--- src/rtl/aes_ctr_stream_arbiter.sv ---
// aes_ctr_stream_arbiter: shares one iterative AES-256-CTR core between NUM_CH
// AXI-Stream requesters, one packet at a time in round-robin order. The core's
// output stream is routed back to the channel that owns the core.
// Optional feature: define AES_ARB_PKTCNT_EN to add the per-channel 16-bit
// Pkt_cnt output (completed output packets per channel).
module aes_ctr_stream_arbiter #(
  parameter int unsigned NUM_CH     = 4,
  parameter int unsigned BLOCK_SIZE = 128
) (
  input  logic                               Clk,
  input  logic                               Rst,
  input  logic [NUM_CH-1:0]                  S_axis_tvalid,
  output logic [NUM_CH-1:0]                  S_axis_tready,
  input  logic [NUM_CH*BLOCK_SIZE-1:0]       S_axis_tdata,
  input  logic [NUM_CH*(BLOCK_SIZE/8)-1:0]   S_axis_tkeep,
  input  logic [NUM_CH-1:0]                  S_axis_tlast,
  input  logic [NUM_CH-1:0]                  S_axis_tuser,
  output logic [NUM_CH-1:0]                  M_axis_tvalid,
  input  logic [NUM_CH-1:0]                  M_axis_tready,
  output logic [NUM_CH*BLOCK_SIZE-1:0]       M_axis_tdata,
  output logic [NUM_CH*(BLOCK_SIZE/8)-1:0]   M_axis_tkeep,
  output logic [NUM_CH-1:0]                  M_axis_tlast,
  output logic                               Core_s_tvalid,
  input  logic                               Core_s_tready,
  output logic [BLOCK_SIZE-1:0]              Core_s_tdata,
  output logic [BLOCK_SIZE/8-1:0]            Core_s_tkeep,
  output logic                               Core_s_tlast,
  output logic                               Core_s_tuser,
  input  logic                               Core_m_tvalid,
  output logic                               Core_m_tready,
  input  logic [BLOCK_SIZE-1:0]              Core_m_tdata,
  input  logic [BLOCK_SIZE/8-1:0]            Core_m_tkeep,
  input  logic                               Core_m_tlast,
`ifdef AES_ARB_PKTCNT_EN
  output logic [NUM_CH*16-1:0]               Pkt_cnt,
`endif
  output logic                               Grant_valid,
  output logic [$clog2(NUM_CH)-1:0]          Grant_id
);

  localparam int unsigned KEEP_W = BLOCK_SIZE / 8;
  localparam int unsigned ID_W   = $clog2(NUM_CH);
  localparam int unsigned CNT_W  = 16;

  typedef enum logic [0:0] {ST_IDLE, ST_BUSY} state_t;

  state_t          state_q, state_d;
  logic [ID_W-1:0] grant_q, grant_d;
  logic            grant_valid_q, grant_valid_d;
  logic [ID_W-1:0] rr_ptr_q, rr_ptr_d;
  logic            in_done_q, in_done_d;

  logic            req_found;
  logic [ID_W-1:0] req_id;
  int unsigned     gsel;
  logic            in_hs_last;
  logic            out_hs_last;

  assign gsel        = 32'(grant_q);
  assign in_hs_last  = (state_q == ST_BUSY) & Core_s_tvalid & Core_s_tready & Core_s_tlast;
  assign out_hs_last = (state_q == ST_BUSY) & Core_m_tvalid & Core_m_tready & Core_m_tlast;
  assign Grant_valid = grant_valid_q;
  assign Grant_id    = grant_q;

  // Round-robin search: first requesting channel at or above rr_ptr, wrapping.
  always_comb begin
    int unsigned idx;
    idx       = 0;
    req_found = 1'b0;
    req_id    = '0;
    for (int unsigned k = 0; k < NUM_CH; k++) begin
      idx = 32'(rr_ptr_q) + k;
      if (idx >= NUM_CH) idx = idx - NUM_CH;
      if (!req_found && S_axis_tvalid[ID_W'(idx)]) begin
        req_found = 1'b1;
        req_id    = ID_W'(idx);
      end
    end
  end

  // State and grant registers.
  always_ff @(posedge Clk) begin
    if (Rst) begin
      state_q       <= ST_IDLE;
      grant_q       <= '0;
      grant_valid_q <= 1'b0;
      rr_ptr_q      <= '0;
      in_done_q     <= 1'b0;
    end else begin
      state_q       <= state_d;
      grant_q       <= grant_d;
      grant_valid_q <= grant_valid_d;
      rr_ptr_q      <= rr_ptr_d;
      in_done_q     <= in_done_d;
    end
  end

  // Next-state: grant on any request, release on the core's final output beat.
  always_comb begin
    state_d       = state_q;
    grant_d       = grant_q;
    grant_valid_d = grant_valid_q;
    rr_ptr_d      = rr_ptr_q;
    in_done_d     = in_done_q;
    case (state_q)
      ST_IDLE: begin
        if (req_found) begin
          state_d       = ST_BUSY;
          grant_d       = req_id;
          grant_valid_d = 1'b1;
          in_done_d     = 1'b0;
        end
      end
      ST_BUSY: begin
        if (in_hs_last) in_done_d = 1'b1;
        if (out_hs_last) begin
          state_d       = ST_IDLE;
          grant_d       = '0;
          grant_valid_d = 1'b0;
          in_done_d     = 1'b0;
          rr_ptr_d      = (grant_q == ID_W'(NUM_CH - 1)) ? '0 : grant_q + ID_W'(1);
        end
      end
      default: state_d = ST_IDLE;
    endcase
  end

  // Zero-latency routing between the granted channel and the core; all else quiet.
  always_comb begin
    S_axis_tready = '0;
    M_axis_tvalid = '0;
    M_axis_tdata  = '0;
    M_axis_tkeep  = '0;
    M_axis_tlast  = '0;
    Core_s_tvalid = 1'b0;
    Core_s_tdata  = '0;
    Core_s_tkeep  = '0;
    Core_s_tlast  = 1'b0;
    Core_s_tuser  = 1'b0;
    Core_m_tready = 1'b0;
    if (state_q == ST_BUSY) begin
      Core_s_tvalid                               = S_axis_tvalid[grant_q] & ~in_done_q;
      Core_s_tdata                                = S_axis_tdata[gsel*BLOCK_SIZE +: BLOCK_SIZE];
      Core_s_tkeep                                = S_axis_tkeep[gsel*KEEP_W +: KEEP_W];
      Core_s_tlast                                = S_axis_tlast[grant_q];
      Core_s_tuser                                = S_axis_tuser[grant_q];
      S_axis_tready[grant_q]                      = Core_s_tready & ~in_done_q;
      M_axis_tvalid[grant_q]                      = Core_m_tvalid;
      M_axis_tdata[gsel*BLOCK_SIZE +: BLOCK_SIZE] = Core_m_tdata;
      M_axis_tkeep[gsel*KEEP_W +: KEEP_W]         = Core_m_tkeep;
      M_axis_tlast[grant_q]                       = Core_m_tlast;
      Core_m_tready                               = M_axis_tready[grant_q];
    end
  end

`ifdef AES_ARB_PKTCNT_EN
  logic [NUM_CH*CNT_W-1:0] pkt_cnt_q, pkt_cnt_d;

  // Per-channel completed-packet counters, wrapping at 16 bits.
  always_comb begin
    pkt_cnt_d = pkt_cnt_q;
    if (out_hs_last) pkt_cnt_d[gsel*CNT_W +: CNT_W] = pkt_cnt_q[gsel*CNT_W +: CNT_W] + CNT_W'(1);
  end

  // Counter register.
  always_ff @(posedge Clk) begin
    if (Rst) pkt_cnt_q <= '0;
    else     pkt_cnt_q <= pkt_cnt_d;
  end

  assign Pkt_cnt = pkt_cnt_q;
`endif

endmodule

--- config.mk ---
export PLATFORM = asap7
export DESIGN_NAME = aes_ctr_stream_arbiter
export DESIGN_NICKNAME = d
export VERILOG_FILES = /design/src/rtl/aes_ctr_stream_arbiter.sv
export SDC_FILE = /design/constraint.sdc
export NUM_CORES = 1
export LEC_CHECK = 0
export BUFFER_PORTS_ARGS = -buffer_cell BUFx2_ASAP7_75t_R
export CORE_AREA = 1.5 1.5 49.5 49.7
export CORNER = WC
export DETAILED_ROUTE_END_ITERATION = 7
export DIE_AREA = 0 0 51 51.2
export REMOVE_ABC_BUFFERS = 1
export SYNTH_ARGS = -nofsm -noshare
export SYNTH_HDL_FRONTEND = slang
export SYNTH_SLANG_ARGS = --single-unit
--- constraint.sdc ---
# times in ps, capacitances in fF
create_clock -name Clk -period 630 [get_ports Clk]
set_clock_uncertainty 5 [all_clocks]
set_input_delay 126 -clock Clk [delete_from_list [all_inputs] [get_ports Clk]]
set_output_delay 126 -clock Clk [all_outputs]
set_load 5 [all_outputs]
== Yosys cells after proc, flatten, opt, wreduce, memory -nomap -nowiden ==
Index checks and enable logic that the tools add are counted.

* Shift operators: 6
* Reductions and logical operators: 10
* Eq/ne operators: 4
* Order comparisons: 10
* Mux-type cells: 55
* Bitwise operators: 15
* Add/subtract/negate cells: 10

{| class="wikitable"
|+ Operators by type and width
! operator !! count
|-
| $and 512x512->512 || 1
|-
| $mux 512 || 1
|-
| $shift 128x34->512 const A || 1
|-
| $shiftx 128x34->512 || 1
|-
| $shiftx 512x10->128 || 1
|-
| $mux 128 || 1
|-
| $and 64x64->64 || 1
|-
| $mux 64 || 1
|-
| $shift 16x34->64 const A || 1
|-
| $shiftx 16x34->64 || 1
|-
| $shiftx 64x7->16 || 1
|-
| $neg 6->34 || 1
|-
| $neg 9->34 || 1
|-
| $mux 1 || 24
|-
| $mux 2 || 11
|-
| $bmux 1 s2 || 8
|-
| $mux 16 || 1
|-
| $lt 2x3->1 const B || 5
|-
| $and 4x4->4 || 3
|-
| $mux 4 || 3
|-
| $ge 3x3->1 const B || 3
|-
| $and 1x1->1 || 8
|-
| $sub 2x1->2 const B || 4
|-
| $add 2x2->3 const B || 2
|-
| 15 further kinds || 25
|}

* Bits in registers: 7
* Word-level logic and storage cells: 115
* Bits of input ports: 741
* Output and inout bits: 739

== Longest topological paths before layout ==
Gate-level depths: netlist (run 1).

* Depth in word-level cells: 16
* Gate-level depth with buffers: 8
* Depth with buffers taken out: 5

== Least setup slack after synthesis (run 1) ==
OpenSTA, ideal clock, no wires.

* Path type: register to output
* From: register grant_q[0] (netlist: Grant_id[0])
* To: output port Core_s_tdata[119]
* Arrival: 428.5 ps
* Cell stages (with the launch flop): 9
* Path buffers: 5
* Slack: 70.5 ps
* Cells stage by stage: DFFHQNx1 BUFx4f INVx1 BUFx2 BUFx2 BUFx2 AO21x1 OA211x2 BUFx2

* Word-level cells in the longest chain between the ends: 2

{| class="wikitable"
|+ RTL lines
! item !! RTL line !! RTL
|-
| from (decl) || 48 || <nowiki>logic [ID_W-1:0] grant_q, grant_d;</nowiki>
|-
| from (signal assigned) || 91 || <nowiki>grant_q <= grant_d;</nowiki>
|-
| $shiftx 512x10->128 || 143 || <nowiki>Core_s_tdata = S_axis_tdata[gsel*BLOCK_SIZE +: BLOCK_SIZE];</nowiki>
|-
| $mux 128 || 141 || <nowiki>if (state_q == ST_BUSY) begin</nowiki>
|-
| to (decl) || 25 || <nowiki>output logic [BLOCK_SIZE-1:0] Core_s_tdata,</nowiki>
|}

Every way passes these cells.

== Final worst setup path (run 1) ==
* From: register grant_q[0] (netlist: Grant_id[0])
* To: output port Core_s_tdata[26]

Same word-level chain as after synthesis.

==> results.toml, run 1 <==
[global_routing]
grt_max_degree = 70
gr-total-overflow = 0
grt_pass1_vias = 24240
grtUsageTotal_pct = 10.10
grt_first_pass_wirelength_mm = 27.77

[drt]
drc = 1
wirelength_mm = 23.56
ant_nets = 0
vias_per_cell = 7.243
num_vias = 27000
wire_per_inst_um = 6.321
drt_first_iter_violations = 568
dr.pass1.iters = 6

[cells_and_area]
layout_common_cells = "BUFx2 (1,392), AND2x2 (703), AND3x1 (295)"
final_common_cell = "BUFx2"
drive_gt1_share_pct = 81.13
fillers = 9400
final_nets = 4023
area_delta_synth_final_pct = 64.63
antenna_cells = 0

[synth]
syn_area_um2 = 180.6
synth-seq-area-share_pct = 1.130
synth-seq-cells = 7
netlist_instances = 2061
avgSynthCellArea_um2 = 0.08763
async_reset_ff_share_pct = 0
ys_warn_count = 1
synth_ff_type = "DFFHQNx1"
ys_types = 25

[timing]
worstMarginPinSlew_ps = 160.1
slew_headroom_pct = 49.97
grt_setup_unrepaired = "yes"
final_hold_viol_count = 0
tns_ps = -64.34
drv_slew = 0
setup_viol = 19
fin_crit_ps = 642.4
layout_setup_ws_ps = -12.40
fmax_mhz = 1557
fin_crit_sh_pct = 102.0

[outcome]
violations = "design-rule violations, negative setup slack"
status = "complete, but fails checks"

[setup_path]
rr_worst_depth = 7
reg2reg_to = "rr_ptr_q[0]$_SDFFE_PP0P_"
critPathTopFamily = "flip-flops"
cp_common_cell = "BUFx12f"
path_buf_inv = 3
slowest_delay_ps = 120
critical_path_class = "reg -> out"
r2r-start = "Grant_id[0]$_SDFFE_PP0P_"
cp-start-kind = "flip-flop"
required_ps = 499
crit_slowest_cell = "DFFHQNx3"
crit_chain = "BUFx12f > BUFx12f > AND2x4 > AO21x1 > OR2x2 > OA211x2 > BUFx4f"
cp.arrival_ps = 511
rrSetupSlack_ps = 108
crit_path_end_kind = "primary output"
path_max_fanout = 39

[min_path]
hold_depth = 2
hold_start = "Grant_valid$_SDFFE_PP0P_"
hold_class = "reg -> reg"
holdPathEnd = "Grant_valid$_SDFFE_PP0P_"

[place]
place_worst_setup_slack_ps = 12.52
hpwlAfterDp_mm = 21.39
place.gp.congestion = 0.6708
port_buffers = 1479

[floorplanning]
start_util_pct = 7.837
die_y_um = 51.20
rows = 178
die_area_um2 = 2611
io_pins = 1480
fp.dieW_um = 51
core_area_um2 = 2305

[power_and_ir_drop]
p_per_area_nw_per_um2 = 2130
p_leak_uw = 5.060
ir_worst_vdd_mv = 0.6298

[cts]
cts.clk_slew.worst_paths_ps = 13
cts.sinks = 7
cts_hold_buf = 0
cts_tree = "done"
cts_root_buffer = "BUFx16f"
h-tree-depth = 1
numCtsBuffers = 3
clock_latency_ps = 51
clockBufferDepth = 2

[run]
maxCapViolations = 0
## synth_stat cells (2+ instances only)
| library cell | instances | share of area, % |
|---|---|---|
| OR2x2 | 145 | 7.0 |
| AO21x1 | 297 | 14 |
| NAND2x1 | 7 | 0.34 |
| INVx1 | 16 | 0.39 |
| OR5x1 | 2 | 0.13 |
| OR3x1 | 5 | 0.24 |
| OA211x2 | 152 | 9.8 |
| AO32x1 | 2 | 0.13 |
| BUFx6f | 2 | 0.16 |
| OA21x2 | 3 | 0.17 |
| BUFx2 | 374 | 15 |
| AND3x1 | 295 | 14 |
| AOI21x1 | 2 | 0.13 |
| DFFHQNx1 | 7 | 1.1 |
| AND2x2 | 739 | 36 |
| NOR2x1 | 4 | 0.19 |
## routing by layer
metal	share of wire [%]	vias to the layer above	wire, µm	GRT usage, %
M4	18	974	4157	8.713
M6	0.49	12	115	0.3986
M3	41	3025	9711	18.23
M1	-	9155	-	-
M2	29	13800	6925	16.71
M7	0.042	-	10	0.03809
M5	11	28	2637	6.484
## repair_timing
item                       4_1_cts  5_1_grt
gates cloned                     2        8
gates resized for setup        141      172
setup endpoints to repair      478      482
pin swaps                       17       41
setup buffers                    5        8
## worst max path at each step
| stage | from | end | cells after the start |
|---|---|---|---|
| after detailed placement | Grant_id[0]$_SDFFE_PP0P_ | Core_m_tready | 7 |
| final | Grant_id[0]$_SDFFE_PP0P_ | Core_s_tdata[26] | 7 |
| after CTS | Grant_id[0]$_SDFFE_PP0P_ | Core_s_tdata[15] | 8 |
| after global placement | Grant_id[0]$_SDFFE_PP0P_ | Core_m_tready | 7 |
| after global routing | Grant_id[0]$_SDFFE_PP0P_ | M_axis_tdata[313] | 6 |
| after floorplan | Grant_id[0]$_SDFFE_PP0P_ | M_axis_tdata[128] | 3 |
## cells by family (layout without fill, tap and decap cells)
family | count (synthesis) | after routing | synth area share, %
compound gates | 459 | 459 | 24.85
simple gates | 1200 | 1200 | 58.21
buf+inv | 395 | 1615 | 15.81
flops | 7 | 7 | 1.130
## cell type report
cell class	instances	area, µm²	area share [%]
multi-input combinational	1659	152.5	51.29
tap	446	13.01	4.374
sequential	7	2.100	0.7061
clock buffer	4	1.166	0.3923
inverter	17	1.006	0.3384
timing repair buffer	1594	127.6	42.90
## report_power, final
| part | internal [µW] | switching (µW) | leakage [µW] |
|---|---|---|---|
| clock network | 30.8 | 8.99 | 0.0255 |
| registers | 11.5 | 0.788 | 0.0211 |
| logic | 261 | 315 | 5.01 |
| total | 304 | 325 | 5.06 |
## registers in the layout, summed over array words and instances (netlist names)
register	cells
Grant_id	2
in_done_q	1
state_q	1
rr_ptr_q	2
Grant_valid	1
## stage by stage
step | total power, µW | util (%) | cells | instance area, µm² | hold WS, ps
after floorplan | 414.4 | - | 1683 | 152.8 | 112.4
after global placement | 567.6 | 12.32 | 3700 | 283.8 | 112.5
after detailed placement | 567.3 | 12.32 | 3700 | 283.8 | 112.2
after CTS | 622.6 | 12.59 | 3711 | 290.1 | 113.0
after global routing | 661.6 | 12.90 | 3727 | 297.3 | 117.3
final | 633.5 | 12.90 | 3727 | 297.3 | 113.0
## worst register-to-register path: stages (launching register included)
cell,delay [ps]
DFFHQNx3,120
BUFx12f,44
BUFx12f,41
OA211x2,85
OR5x1,95
BUFx2,51
NAND2x1,20
OA211x2,42
Power figures use the tool's default switching activity.
==> inputs of run 2 (changes only) <==
--- a/config.mk
+++ b/config.mk
@@ -10,7 +10,6 @@
 export CORNER = WC
 export DETAILED_ROUTE_END_ITERATION = 7
 export DIE_AREA = 0 0 51 51.2
-export REMOVE_ABC_BUFFERS = 1
 export SYNTH_ARGS = -nofsm -noshare
 export SYNTH_HDL_FRONTEND = slang
 export SYNTH_SLANG_ARGS = --single-unit
==> run 2 against run 1 <==
Net effect: the run ends with negative setup slack unresolved; count of clock-buffer cells in the layout did not move; setup slack lost 8.8 ps; sequential share of layout area about the same; clock power decreased by 17%; cell area grew 2.7%; first-iteration DRC count is 3.5% higher; non-clock buffer count up 17; global-route usage is 0.26 points higher; core utilization up 0.35 points; register-to-register slack worse by 28 ps; largest cell class unchanged; highest routed layer unchanged.
==> results.toml, run 2 (synthesis gave the netlist of run 1 again) <==
[power_and_ir_drop]
ir_worst_vdd_mv = 0.7346
p_leak_uw = 5.277
p_per_area_nw_per_um2 = 2168

[min_path]
hold_class = "reg -> reg"
holdPathEnd = "Grant_valid$_SDFFE_PP0P_"
hold_depth = 2
hold_start = "Grant_valid$_SDFFE_PP0P_"

[setup_path]
r2r-start = "Grant_id[0]$_SDFFE_PP0P_"
cp_common_cell = "BUFx12f"
cp.arrival_ps = 520
critical_path_class = "reg -> out"
rr_worst_depth = 8
crit_chain = "BUFx12f > BUFx12f > AND2x2 > AO21x1 > OR2x2 > OA211x2 > BUFx4f"
slowest_delay_ps = 115
crit_path_end_kind = "primary output"
reg2reg_to = "rr_ptr_q[1]$_SDFFE_PP0P_"
critPathTopFamily = "buffers and inverters"
crit_slowest_cell = "DFFHQNx3"
path_buf_inv = 3
rrSetupSlack_ps = 80
required_ps = 499
path_max_fanout = 42
cp-start-kind = "flip-flop"

[floorplanning]
rows = 178
core_area_um2 = 2305
start_util_pct = 7.837
fp.dieW_um = 51
io_pins = 1480
die_area_um2 = 2611
die_y_um = 51.20

[place]
port_buffers = 1479
dp_cells = 3711
hpwlAfterDp_mm = 22.19
dpl_cell_area_um2 = 284.7
place.gp.congestion = 0.6941

[timing]
worstMarginPinSlew_ps = 176.4
fin_crit_ps = 651.2
drv_slew = 0
final_hold_viol_count = 0
fmax_mhz = 1536
grt_setup_unrepaired = "yes"
layout_setup_ws_ps = -21.21
fin_crit_sh_pct = 103.4
holdWs_ps = 113.3
slew_headroom_pct = 44.89
setup_viol = 45

[cells_and_area]
antenna_cells = 0
final_nets = 4040
final_common_cell = "BUFx2"
design_area_um2 = 305.3
final_cells = 3744
area_delta_synth_final_pct = 69.06
drive_gt1_share_pct = 81.23
layout_common_cells = "BUFx2 (1,371), AND2x2 (657), AND3x1 (295)"

[outcome]
violations = "negative setup slack"
status = "complete, but fails checks"

[drt]
vias_per_cell = 7.350
dr.pass1.iters = 4
wire_per_inst_um = 6.459
routed-wl-m4_mm = 4.447
drt-m2-wl_mm = 7.949
drt_first_iter_violations = 588
drc = 0
wirelength_mm = 24.18
ant_nets = 0
route.m3.wl_mm = 9.311
num_vias = 27520

[global_routing]
grtUsageTotal_pct = 10.36
grt_max_degree = 66
grt_first_pass_wirelength_mm = 28.36
grt_pass1_vias = 24050
gr-total-overflow = 0

[cts]
h-tree-depth = 1
cts.clk_slew.worst_paths_ps = 11
numCtsBuffers = 3
cts_root_buffer = "BUFx16f"
cts_tree = "done"
clock_latency_ps = 48
clockBufferDepth = 2
cts.sinks = 7

[run]
maxCapViolations = 0

[synth]
synthesis.nets = 2802
==> run 2: changes by cell type in the layout (fill, tap and decap cells not counted), sizes merged <==
cell	delta
BUF	+17
==> run 2: tightest hold or removal path, delay by kind of cell (launching register included) <==
kind	cells	cell delay [ps]
AO/OA/AOI/OAI	1	48
buffers and inverters	1	17
flip-flops	1	68
==> run 2: timing repair <==
item	4_1_cts	5_1_grt
setup buffers	4	12
setup endpoints to repair	524	365
hold endpoints to repair	0	0
resized for setup	189	315
pin swaps	14	80
cloned	1	15
hold buffers	0	0
==> run 2: worst max path at each step <==
stage | startpoint | end | cells after the start
global route | Grant_id[0]$_SDFFE_PP0P_ | Core_s_tdata[107] | 7
CTS | Grant_id[0]$_SDFFE_PP0P_ | Core_s_tdata[97] | 7
floorplan | Grant_id[0]$_SDFFE_PP0P_ | Core_s_tdata[119] | 8
finish | Grant_id[0]$_SDFFE_PP0P_ | Core_s_tdata[99] | 7
detailed placement | Grant_id[0]$_SDFFE_PP0P_ | Core_s_tdata[34] | 8
global placement | Grant_id[0]$_SDFFE_PP0P_ | Core_s_tdata[34] | 8
==> run 2: metal layers <==
metal	global-route usage, %	vias up	share of wire, %
M7	0.1037	-	0.054
M6	0.4172	10	0.55
M5	5.456	48	9.6
M4	9.361	1059	18
M3	17.35	3102	39
M2	19.36	14110	33
M1	-	9189	-
==> run 2: layout make-up <==
type	instances	area (µm²)
inverters	17	1.006
flip-flops and latches	7	2.100
clock buffers	4	1.035
repair buffers	1611	133.0
well taps	446	13.01
multi-input cells	1659	155.2
fillers	9402	1999
==> run 2: report_power, final <==
group | internal [µW] | switching (µW) | leakage (µW)
logic | 280 | 331 | 5.23
registers | 11.5 | 1.01 | 0.0211
clock network | 26.8 | 6.30 | 0.0222
total | 318 | 338 | 5.28
==> run 2: stage by stage <==
step | power, µW | util [%] | setup WS [ps] | setup TNS (ps)
after floorplan | 374.7 | - | 70.53 | 0
after global placement | 575.2 | 12.35 | 0.6150 | 0
after detailed placement | 576.6 | 12.35 | 0.5047 | 0
after CTS | 627.5 | 12.65 | -7.898 | -55.66
after global routing | 684.8 | 13.25 | -25.44 | -1319
final | 661.9 | 13.25 | -21.21 | -300.1
